**src/rtl/sample_expand.sv**
```systemverilog
// Expands narrow ADC/truncated samples into the wide two's-complement datapath
// format and buffers them in a small valid/ready FIFO.
module sample_expand #(
    parameter int IN_W       = 8,
    parameter int OUT_W      = 22,
    parameter int SHIFT      = 10,
    parameter int OFFSET_BIN = 0,
    parameter int MID_FILL   = 0,
    parameter int DEPTH      = 4,
    localparam int AW        = $clog2(DEPTH),
    localparam int LW        = AW + 1
) (
    input  logic             clk,
    input  logic             reset,
    input  logic [IN_W-1:0]  in_data,
    input  logic             in_valid,
    output logic             in_ready,
    output logic [OUT_W-1:0] out_data,
    output logic             out_valid,
    input  logic             out_ready,
    output logic [LW-1:0]    level
);

    localparam logic [OUT_W-1:0] MID_MASK =
        (MID_FILL != 0 && SHIFT > 0) ? (OUT_W'(1) << (SHIFT - 1)) : '0;

    logic [IN_W-1:0]  s;
    logic [OUT_W-1:0] conv;

    logic [OUT_W-1:0] mem_q [DEPTH];
    logic [AW-1:0]    wr_ptr_q, wr_ptr_d;
    logic [AW-1:0]    rd_ptr_q, rd_ptr_d;
    logic [LW-1:0]    level_q, level_d;
    logic             push, pop;

    always_comb begin
        s = in_data;
        if (OFFSET_BIN != 0) begin
            s[IN_W-1] = ~in_data[IN_W-1];
        end
        conv = (OUT_W'($signed(s)) << SHIFT) | MID_MASK;
    end

    // in_ready looks only at stored occupancy, so a pop never frees a slot
    // in the same cycle; a full FIFO refuses the push and the source retries.
    assign in_ready  = (level_q != LW'(DEPTH));
    assign out_valid = (level_q != '0);
    assign out_data  = mem_q[rd_ptr_q];
    assign level     = level_q;

    assign push = in_valid && in_ready;
    assign pop  = out_valid && out_ready;

    always_comb begin
        wr_ptr_d = push ? wr_ptr_q + AW'(1) : wr_ptr_q;
        rd_ptr_d = pop  ? rd_ptr_q + AW'(1) : rd_ptr_q;
        level_d  = level_q;
        case ({push, pop})
            2'b10:   level_d = level_q + LW'(1);
            2'b01:   level_d = level_q - LW'(1);
            default: level_d = level_q;
        endcase
    end

    always_ff @(posedge clk or posedge reset) begin
        if (reset) begin
            wr_ptr_q <= '0;
            rd_ptr_q <= '0;
            level_q  <= '0;
        end else begin
            wr_ptr_q <= wr_ptr_d;
            rd_ptr_q <= rd_ptr_d;
            level_q  <= level_d;
        end
    end

    // Storage is intentionally not reset; contents are meaningless while empty.
    always_ff @(posedge clk) begin
        if (push) begin
            mem_q[wr_ptr_q] <= conv;
        end
    end

endmodule

```
**config.mk**
```make
export PLATFORM = asap7
export DESIGN_NAME = sample_expand
export DESIGN_NICKNAME = d
export VERILOG_FILES = /design/src/rtl/sample_expand.sv
export SDC_FILE = /design/constraint.sdc
export NUM_CORES = 1
export LEC_CHECK = 0
export CORE_UTILIZATION = 25
export CORNER = TC
export CTS_CLUSTER_SIZE = 10
export DETAILED_ROUTE_END_ITERATION = 16
export DONT_BUFFER_PORTS = 1
export PLACE_DENSITY_LB_ADDON = 0.3
export SLEW_MARGIN = 20
export SYNTH_ARGS = -nofsm -noshare
export SYNTH_HDL_FRONTEND = slang
export SYNTH_SLANG_ARGS = --single-unit
```
**constraint.sdc**
```tcl
# times in ps, capacitances in fF
create_clock -name clk -period 430 [get_ports clk]
set_clock_uncertainty 10 [all_clocks]
set_input_delay 21.5 -clock clk [delete_from_list [all_inputs] [get_ports clk]]
set_output_delay 21.5 -clock clk [all_outputs]
set_load 1 [all_outputs]
```
==> reports/metrics.yaml, run 1 <==
run_status: "finished, final reports clean"
final_core_util_pct: 29.77
wirelength_um: 555
drive_above_1_share_pct: 40.93
seqPwrFrac_pct: 42.6
synth_ff_type: "DFFHQNx1"
grt_first_pass_wirelength_um: 885
crit_start: "rd_ptr_q[0]"
rsz0062_at_grt: "false"
grt_use_m2_pct: 9.960
p_clk_share_pct: 11.9
switching_share_pct: 36.27
htree_levels: 2
yosys.cell_count.top_type: "DFFHQNx1"
cts_tree: "done"
slew_viol_final: 0
fin_crit_ps: 314.2
ys.warnings.count: 1
start_util_pct: 25.73
switchingPower_uw: 218.3
crit_end: "out_data[15]"
leakage_nw: 24.71
cp.required_ps: 399
ir_drop_v: 0.003337
synth_area_leaders: "DFFHQNx1 (32%), DFFASRHQNx1 (9.2%), NAND2x1 (7.5%)"
root_buffer: "BUFx4"
finalPower_uw: 601.9
place_congestion: 0.5011
wl_per_cell_um: 1.647
critPathLaunchType: "register"
m4_usage_pct: 1.773
share_comb_of_total_power_pct: 45.5
cts_buffers: 5
nets: 270
ios: 39
setup_tns_ps: 0
stdcell_count: 337
postRouteAntennaNets: 0
crit_fanout: 15
grt_usage_pct: 4.266
synth_cell_types: 30
crit_arrival_ps: 283
antenna_cells: 0
finalWorstSetupSlack_ps: 115.8
clock.fmax_mhz: 3183
timing.final.crit_share_pct: 73.07
clock_latency_ps: 56
rows: 39
reg2reg_from: "wr_ptr_q[1]"
ys_ff_latch: 39
dieArea_um2: 162.9
pre_cts_slack_ps: 145.0
port-buffer-count: 0
grt-ovfl-total: 0
clockBufferDepth: 2
grt_max_degree: 17
crit_type: "register to primary output"
busiest_layer: "M2"
syn2layout_area_growth_pct: 15.70
drt-initial-drc-count: 35
cts.sinks: 39
hp-start: "out_ready"
intPower_uw: 383.5
die_y_um: 12.76
core_area_um2: 112.6
drc: 0
pwr_density_cell_nw_per_um2: 17960
syn_area_per_cell_um2: 0.1335
dieWidth_um: 12.76
dp_cells: 287
r2r-end: "mem_q[0][6]"
dpl.hpwl_um: 372.1
r2r_setup_slack_ps: 128
worstMarginPinSlew_ps: 142.8
reg2reg_depth: 5
cts.clk_slew.worst_paths_ps: 24
synth_cells: 217
synth.cell_area_um2: 28.97
cap_viol_max_count: 0
synth_common_cells: "DFFHQNx1 (32), NAND2x1 (25), AO21x1 (24)"
hold_class: "primary input to register"
end_kind: "primary output"
dpl_cell_area_um2: 29.57
synth_top_area_cell: "DFFHQNx1"
drt_pass1_iterations: 2
viasPerCell: 5.585
m3_usage_pct: 8.096
final_area_um2: 33.52
setup_viol: 0
slew-limit-headroom_pct: 55.39
synth_top_area_share_pct: 32.21
hold_violations: 0
ys_seq_area_share_pct: 41.37
vias: 1882
async_flop_share_pct: 17.95
grt_pass1_vias: 1800
hold_slack_ps: 3.473
flip-flops by register name, indices dropped and copies added (netlist names):
name	count
level	3
mem_q	32
rd_ptr_q	2
wr_ptr_q	2
power by group through the flow:
stage / Sequential [mW] / Combinational [mW] / Clock, mW
CTS: 0.257 / 0.278 / 0.0733
finish: 0.256 / 0.274 / 0.0715
floorplan: 0.244 / 0.273 / 0
detailed placement: 0.262 / 0.254 / 0
global placement: 0.262 / 0.252 / 0
global route: 0.261 / 0.291 / 0.0759
cell usage in the layout, fill, tap and decap left out, drive strengths merged:
cell type  count
DFFASRHQN      7
OA211         11
OA222          1
TIEHI          7
TIELO         10
AO211          1
AOI21          9
OR2            1
AND2          10
OA21          17
OR3            1
BUF           49
INV           19
NAND2         30
NOR2          10
DFFHQN        32
AND3          11
OAI21          2
XNOR2          4
XOR2           1
AO21          26
worst min-delay path by stage:
stage	endpoint	slack, ps	depth (start not counted)
after detailed placement	rd_ptr_q[1]	9	1
after global routing	level[0]	2	3
after CTS	level[1]	2	4
after floorplan	level[0]	5	1
after global placement	rd_ptr_q[1]	9	1
final	level[1]	3	4
cell type report:
type | count | area [um2]
clock buffer | 6 | 0.7144
clock inverter | 2 | 0.1750
fill | 590 | 79.07
inverter | 17 | 0.8019
multi-input combinational | 135 | 13.68
sequential | 39 | 11.98
tap | 78 | 2.274
tie | 17 | 0.7436
timing repair buffer | 43 | 3.149
metal layers:
metal / routed length, um / vias up / part of all wire (%)
M6: 0 / 0 / 0
M1: - / 766 / -
M5: 14 / 0 / 2.5
M3: 255 / 68 / 46
M4: 38 / 25 / 6.8
M2: 246 / 1023 / 44
M7: 0 / - / 0
worst max-delay path, stage by stage (launching register included):
cell         delay (ps)
DFFASRHQNx1         101
BUFx3                49
NAND2x1              12
OA211x2              36
AO21x1               26
cells by family (layout without fill, tap and decap cells):
family	after synthesis	count (layout)	synth area share, %
DFF	39	39	41.37
xor gates and xnor gates	5	5	2.768
AOI/OAI and AO/OA	67	67	24.21
other	2	17	0.3020
buffers and inverters	41	68	11.12
and+or+nand+nor	63	63	20.23
what timing repair did:
| item | in CTS | in global routing |
|---|---|---|
| hold endpoints to repair | 45 | 0 |
| gates resized for setup | 0 | 0 |
| hold buffers | 42 | 0 |
| setup buffers | 0 | 0 |
No activity file was read; power rests on OpenSTA's default activity.
==> inputs of run 2 (changes only) <==
- clock period: 430 -> 290 ps (I/O delays scaled with it)
==> run 2 against run 1 <==
Compared with the run above: critical path depth unchanged; final cell count up 2.1%; hold slack worse by 2.9 ps; via count up 1.6%; flip-flop and latch count unchanged; die area unchanged; highest routed layer unchanged; largest cell class unchanged; sequential share of layout area down 0.49 points; clock power up 30%; setup slack worse by 110 ps.
==> reports/metrics.yaml, run 2 (synthesis results as in run 1) <==
cp.required_ps: 266
rsz0062_at_grt: "false"
cap_viol_max_count: 0
grt-ovfl-total: 0
wirelength_um: 564
grt_usage_pct: 4.323
die_y_um: 12.76
clock.fmax_mhz: 3565
slew-limit-headroom_pct: 72.16
cts.sinks: 39
grt_first_pass_wirelength_um: 893
critPathLaunchType: "register"
crit_type: "register to primary output"
register_area_um2: 11.98
wl_m2_um: 243
ios: 39
dieArea_um2: 162.9
dieWidth_um: 12.76
vias: 1913
rows: 39
place_congestion: 0.5028
setup_tns_ps: 0
setup_viol: 0
leakage_nw: 25.32
ir_drop_v: 0.006216
wl_m3_um: 251
wl_per_cell_um: 1.640
run_status: "finished, final reports clean"
wl_m4_um: 48
whs_path_depth: 4
postRouteAntennaNets: 0
crit_fanout: 17
multi_input_area_um2: 13.68
drt_pass1_iterations: 3
cts.clk_slew.worst_paths_ps: 24
reg2reg_depth: 5
viasPerCell: 5.561
syn2layout_area_growth_pct: 17.31
r2r-end: "mem_q[2][6]"
final_cell_mix: "BUFx2 (46), DFFHQNx1 (32), NAND2x1 (25), AO21x1 (24), OA21x2 (17)"
drt-initial-drc-count: 40
hold_slack_ps: 0.5784
slew_viol_final: 0
crit_start: "rd_ptr_q[0]"
final_common_cell: "BUFx2"
worstMarginPinSlew_ps: 89.08
dpl.hpwl_um: 377.8
pwr_density_cell_nw_per_um2: 26340
htree_levels: 2
fillers: 549
r2r_setup_slack_ps: 25
core_area_um2: 112.6
drc: 0
root_buffer: "BUFx4"
reg2reg_from: "level[0]"
grt_pass1_vias: 1774
start_util_pct: 25.73
hold_class: "primary input to register"
hold_violations: 0
antenna_cells: 0
clockBufferDepth: 2
timing.final.crit_share_pct: 96.73
cts_tree: "done"
min_to: "mem_q[1][10]"
grt_max_degree: 18
end_kind: "primary output"
clock_latency_ps: 56
hp-start: "in_data[7]"
cts_buffers: 5
nets: 277
port-buffer-count: 0
drive_above_1_share_pct: 42.86
largest_register_ffs: 32
fin_crit_ps: 280.5
top_register: "mem_q"
crit_arrival_ps: 256
run 2: layout make-up:
type | instances | share of cell area (%)
Clock buffer | 7 | 1.931
Multi-Input combinational cell | 135 | 40.24
Sequential cell | 39 | 35.26
Clock inverter | 1 | 0.2145
Tap cell | 78 | 6.692
Tie cell | 17 | 2.188
Timing Repair Buffer | 50 | 11.07
Inverter | 17 | 2.402
run 2: what timing repair did:
action                                  4_1_cts  5_1_grt
resized for setup                             0        2
hold endpoints to repair                     45        0
setup buffers                                 0        0
endpoints found under the setup margin        0        5
hold buffers                                 44        0
run 2: worst max path at each step:
| stage | slack [ps] | endpoint | cells past startpoint |
|---|---|---|---|
| 3_5_place_dp | 38 | mem_q[2][4] | 4 |
| 6_report | 9 | out_data[21] | 4 |
| 5_1_grt | 0.5 | out_data[18] | 2 |
| 3_3_place_gp | 42 | mem_q[2][5] | 4 |
| 2_1_floorplan | 48 | mem_q[2][10] | 5 |
| 4_1_cts | 4 | out_data[21] | 4 |
run 2: critical path, stage by stage, from the launching register on:
cell,delay [ps]
DFFASRHQNx1,72
BUFx4f,38
NAND2x1,11
OA211x2,36
AO21x1,39
run 2: routing by layer:
layer | GRT usage (%) | share of wire, % | vias to the layer above
M7 | 0 | 0 | -
M6 | 0 | 0 | 0
M5 | 1.354 | 3.7 | 0
M4 | 1.822 | 8.5 | 28
M3 | 7.929 | 45 | 91
M2 | 10.18 | 43 | 1014
M1 | - | - | 780
run 2: through the flow:
| stage | cell area [um2] | instances | power, mW | worst slack, ps | utilization (%) |
|---|---|---|---|---|---|
| 5_1_grt | 33.99 | 344 | 0.9326 | 0.5004 | 30.19 |
| 3_3_place_gp | 30.01 | 292 | 0.7757 | 41.59 | 26.65 |
| 6_report | 33.99 | 344 | 0.8952 | 9.486 | 30.19 |
| 3_5_place_dp | 30.01 | 292 | 0.7777 | 38.29 | 26.65 |
| 2_1_floorplan | 29.63 | 232 | 0.7666 | 48.26 | - |
| 4_1_cts | 33.94 | 344 | 0.9000 | 4.053 | 30.15 |
run 2: power by group:
part	switching [mW]	internal (mW)	leakage, nW
clock network	0.0538	0.0395	0.810
logic	0.201	0.233	16.0
registers	0.0713	0.297	8.52
==> inputs of run 3 (changes only) <==
- REMOVE_ABC_BUFFERS: default -> 1
==> run 3 against run 2 <==
Compared with the run above: utilization is essentially flat; final cell count shrank 0.58%; highest routed layer unchanged; sequential power is essentially flat; combinational power is essentially flat; non-clock buffer count shrank 1; critical endpoint is now out_data[17]; global-route usage shrank 0.14 points; critical path depth is the same; hold slack gained 0.38 ps; die area is the same; critical path type unchanged; first-iteration DRC count shrank 15%; largest power group unchanged.
==> reports/metrics.yaml, run 3 (synthesis results as in run 1) <==
run_status: "finished, final reports clean"
clock.fmax_mhz: 3579
stdcell_count: 342
postRouteAntennaNets: 0
grt_max_degree: 25
viasPerCell: 5.611
dieArea_um2: 162.9
drive_above_1_share_pct: 42.42
port-buffer-count: 0
switchingPower_uw: 321.0
wirelength_um: 548
start_util_pct: 25.73
setup_viol: 0
grt_usage_pct: 4.182
reg2reg_depth: 5
slew_viol_final: 0
intPower_uw: 579.0
core_area_um2: 112.6
finalPower_uw: 900.0
grt-ovfl-total: 0
timing.final.crit_share_pct: 96.36
fillers: 567
die_y_um: 12.76
reg2reg_from: "level[0]"
final_area_um2: 34.00
syn2layout_area_growth_pct: 17.36
hold_class: "primary input to register"
p_clk_share_pct: 11.4
seqPwrFrac_pct: 40.7
rows: 39
rsz0062_at_grt: "false"
drc: 0
hold_violations: 0
crit_type: "register to primary output"
largest_register_ffs: 32
nets: 276
top_register: "mem_q"
cap_viol_max_count: 0
crit_start: "rd_ptr_q[0]"
cts.sinks: 39
root_buffer: "BUFx4"
ios: 39
r2r-end: "mem_q[3][1]"
critPathLaunchType: "register"
final_core_util_pct: 30.20
drt-initial-drc-count: 34
place_congestion: 0.4944
leakage_nw: 25.45
dpl_cell_area_um2: 29.92
finalWorstSetupSlack_ps: 10.57
antenna_cells: 0
dieWidth_um: 12.76
pre_cts_slack_ps: 37.18
crit_end: "out_data[17]"
grt_pass1_vias: 1820
crit_fanout: 24
htree_levels: 2
switching_share_pct: 35.67
grt_first_pass_wirelength_um: 860
worstMarginPinSlew_ps: 89.54
vias: 1919
drt_pass1_iterations: 2
cts.clk_slew.worst_paths_ps: 23
pwr_density_cell_nw_per_um2: 26470
ir_drop_v: 0.006246
slew-limit-headroom_pct: 72.02
final_cell_mix: "BUFx2 (44), DFFHQNx1 (32), NAND2x1 (25), AO21x1 (24), OA21x2 (17)"
clockBufferDepth: 2
r2r_setup_slack_ps: 29
register_area_um2: 11.98
final_common_cell: "BUFx2"
fin_crit_ps: 279.4
end_kind: "primary output"
wl_per_cell_um: 1.602
hold_slack_ps: 0.9596
crit_arrival_ps: 255
cp.required_ps: 266
cts_tree: "done"
setup_tns_ps: 0
clock_latency_ps: 56
share_comb_of_total_power_pct: 47.9
multi_input_area_um2: 13.68
dp_cells: 291
dpl.hpwl_um: 368.6
cts_buffers: 5
[run 3: worst max-delay path: stages (launching register included)]
cell         delay, ps
DFFASRHQNx1         67
BUFx4f              41
NAND2x1             12
OA211x2             36
AO21x1              40
[run 3: final cells by class]
class	instances	share of cell area (%)
clock buffer	7	2.444
inverter	17	2.401
multi-input combinational	135	40.22
sequential	39	35.25
tap	78	6.690
tie	17	2.187
timing repair buffer	49	10.81
[run 3: how the worst min path moves through the flow]
stage	from	end	slack (ps)	cells past startpoint
after floorplan	reset	level[0]	-2	1
after global placement	reset	rd_ptr_q[1]	3	1
after detailed placement	reset	rd_ptr_q[1]	2	1
after CTS	in_data[3]	mem_q[1][3]	0.5	4
after global routing	in_data[6]	mem_q[1][6]	0.5	4
final	in_data[2]	mem_q[1][2]	1	4
[run 3: layer usage]
layer / up-vias / global-route usage [%] / wire [um]
M7: - / 0 / 0
M6: 0 / 0 / 0
M5: 0 / 1.028 / 14
M4: 29 / 1.822 / 38
M3: 75 / 8.189 / 259
M2: 1038 / 9.423 / 235
M1: 777 / - / -
[run 3: power by group through the flow]
stage / Combinational [mW] / Clock [mW] / Sequential [mW]
2_1_floorplan: 0.331 / 0 / 0.385
3_3_place_gp: 0.397 / 0 / 0.374
3_5_place_dp: 0.399 / 0 / 0.374
4_1_cts: 0.435 / 0.104 / 0.367
5_1_grt: 0.457 / 0.108 / 0.372
6_report: 0.431 / 0.102 / 0.367
[run 3: timing repair]
| action | CTS | global route |
|---|---|---|
| hold endpoints to repair | 45 | 1 |
| setup buffers | 0 | 0 |
| resized for setup | 0 | 2 |
| endpoints found under the setup margin | 0 | 5 |
| hold buffers | 43 | 1 |
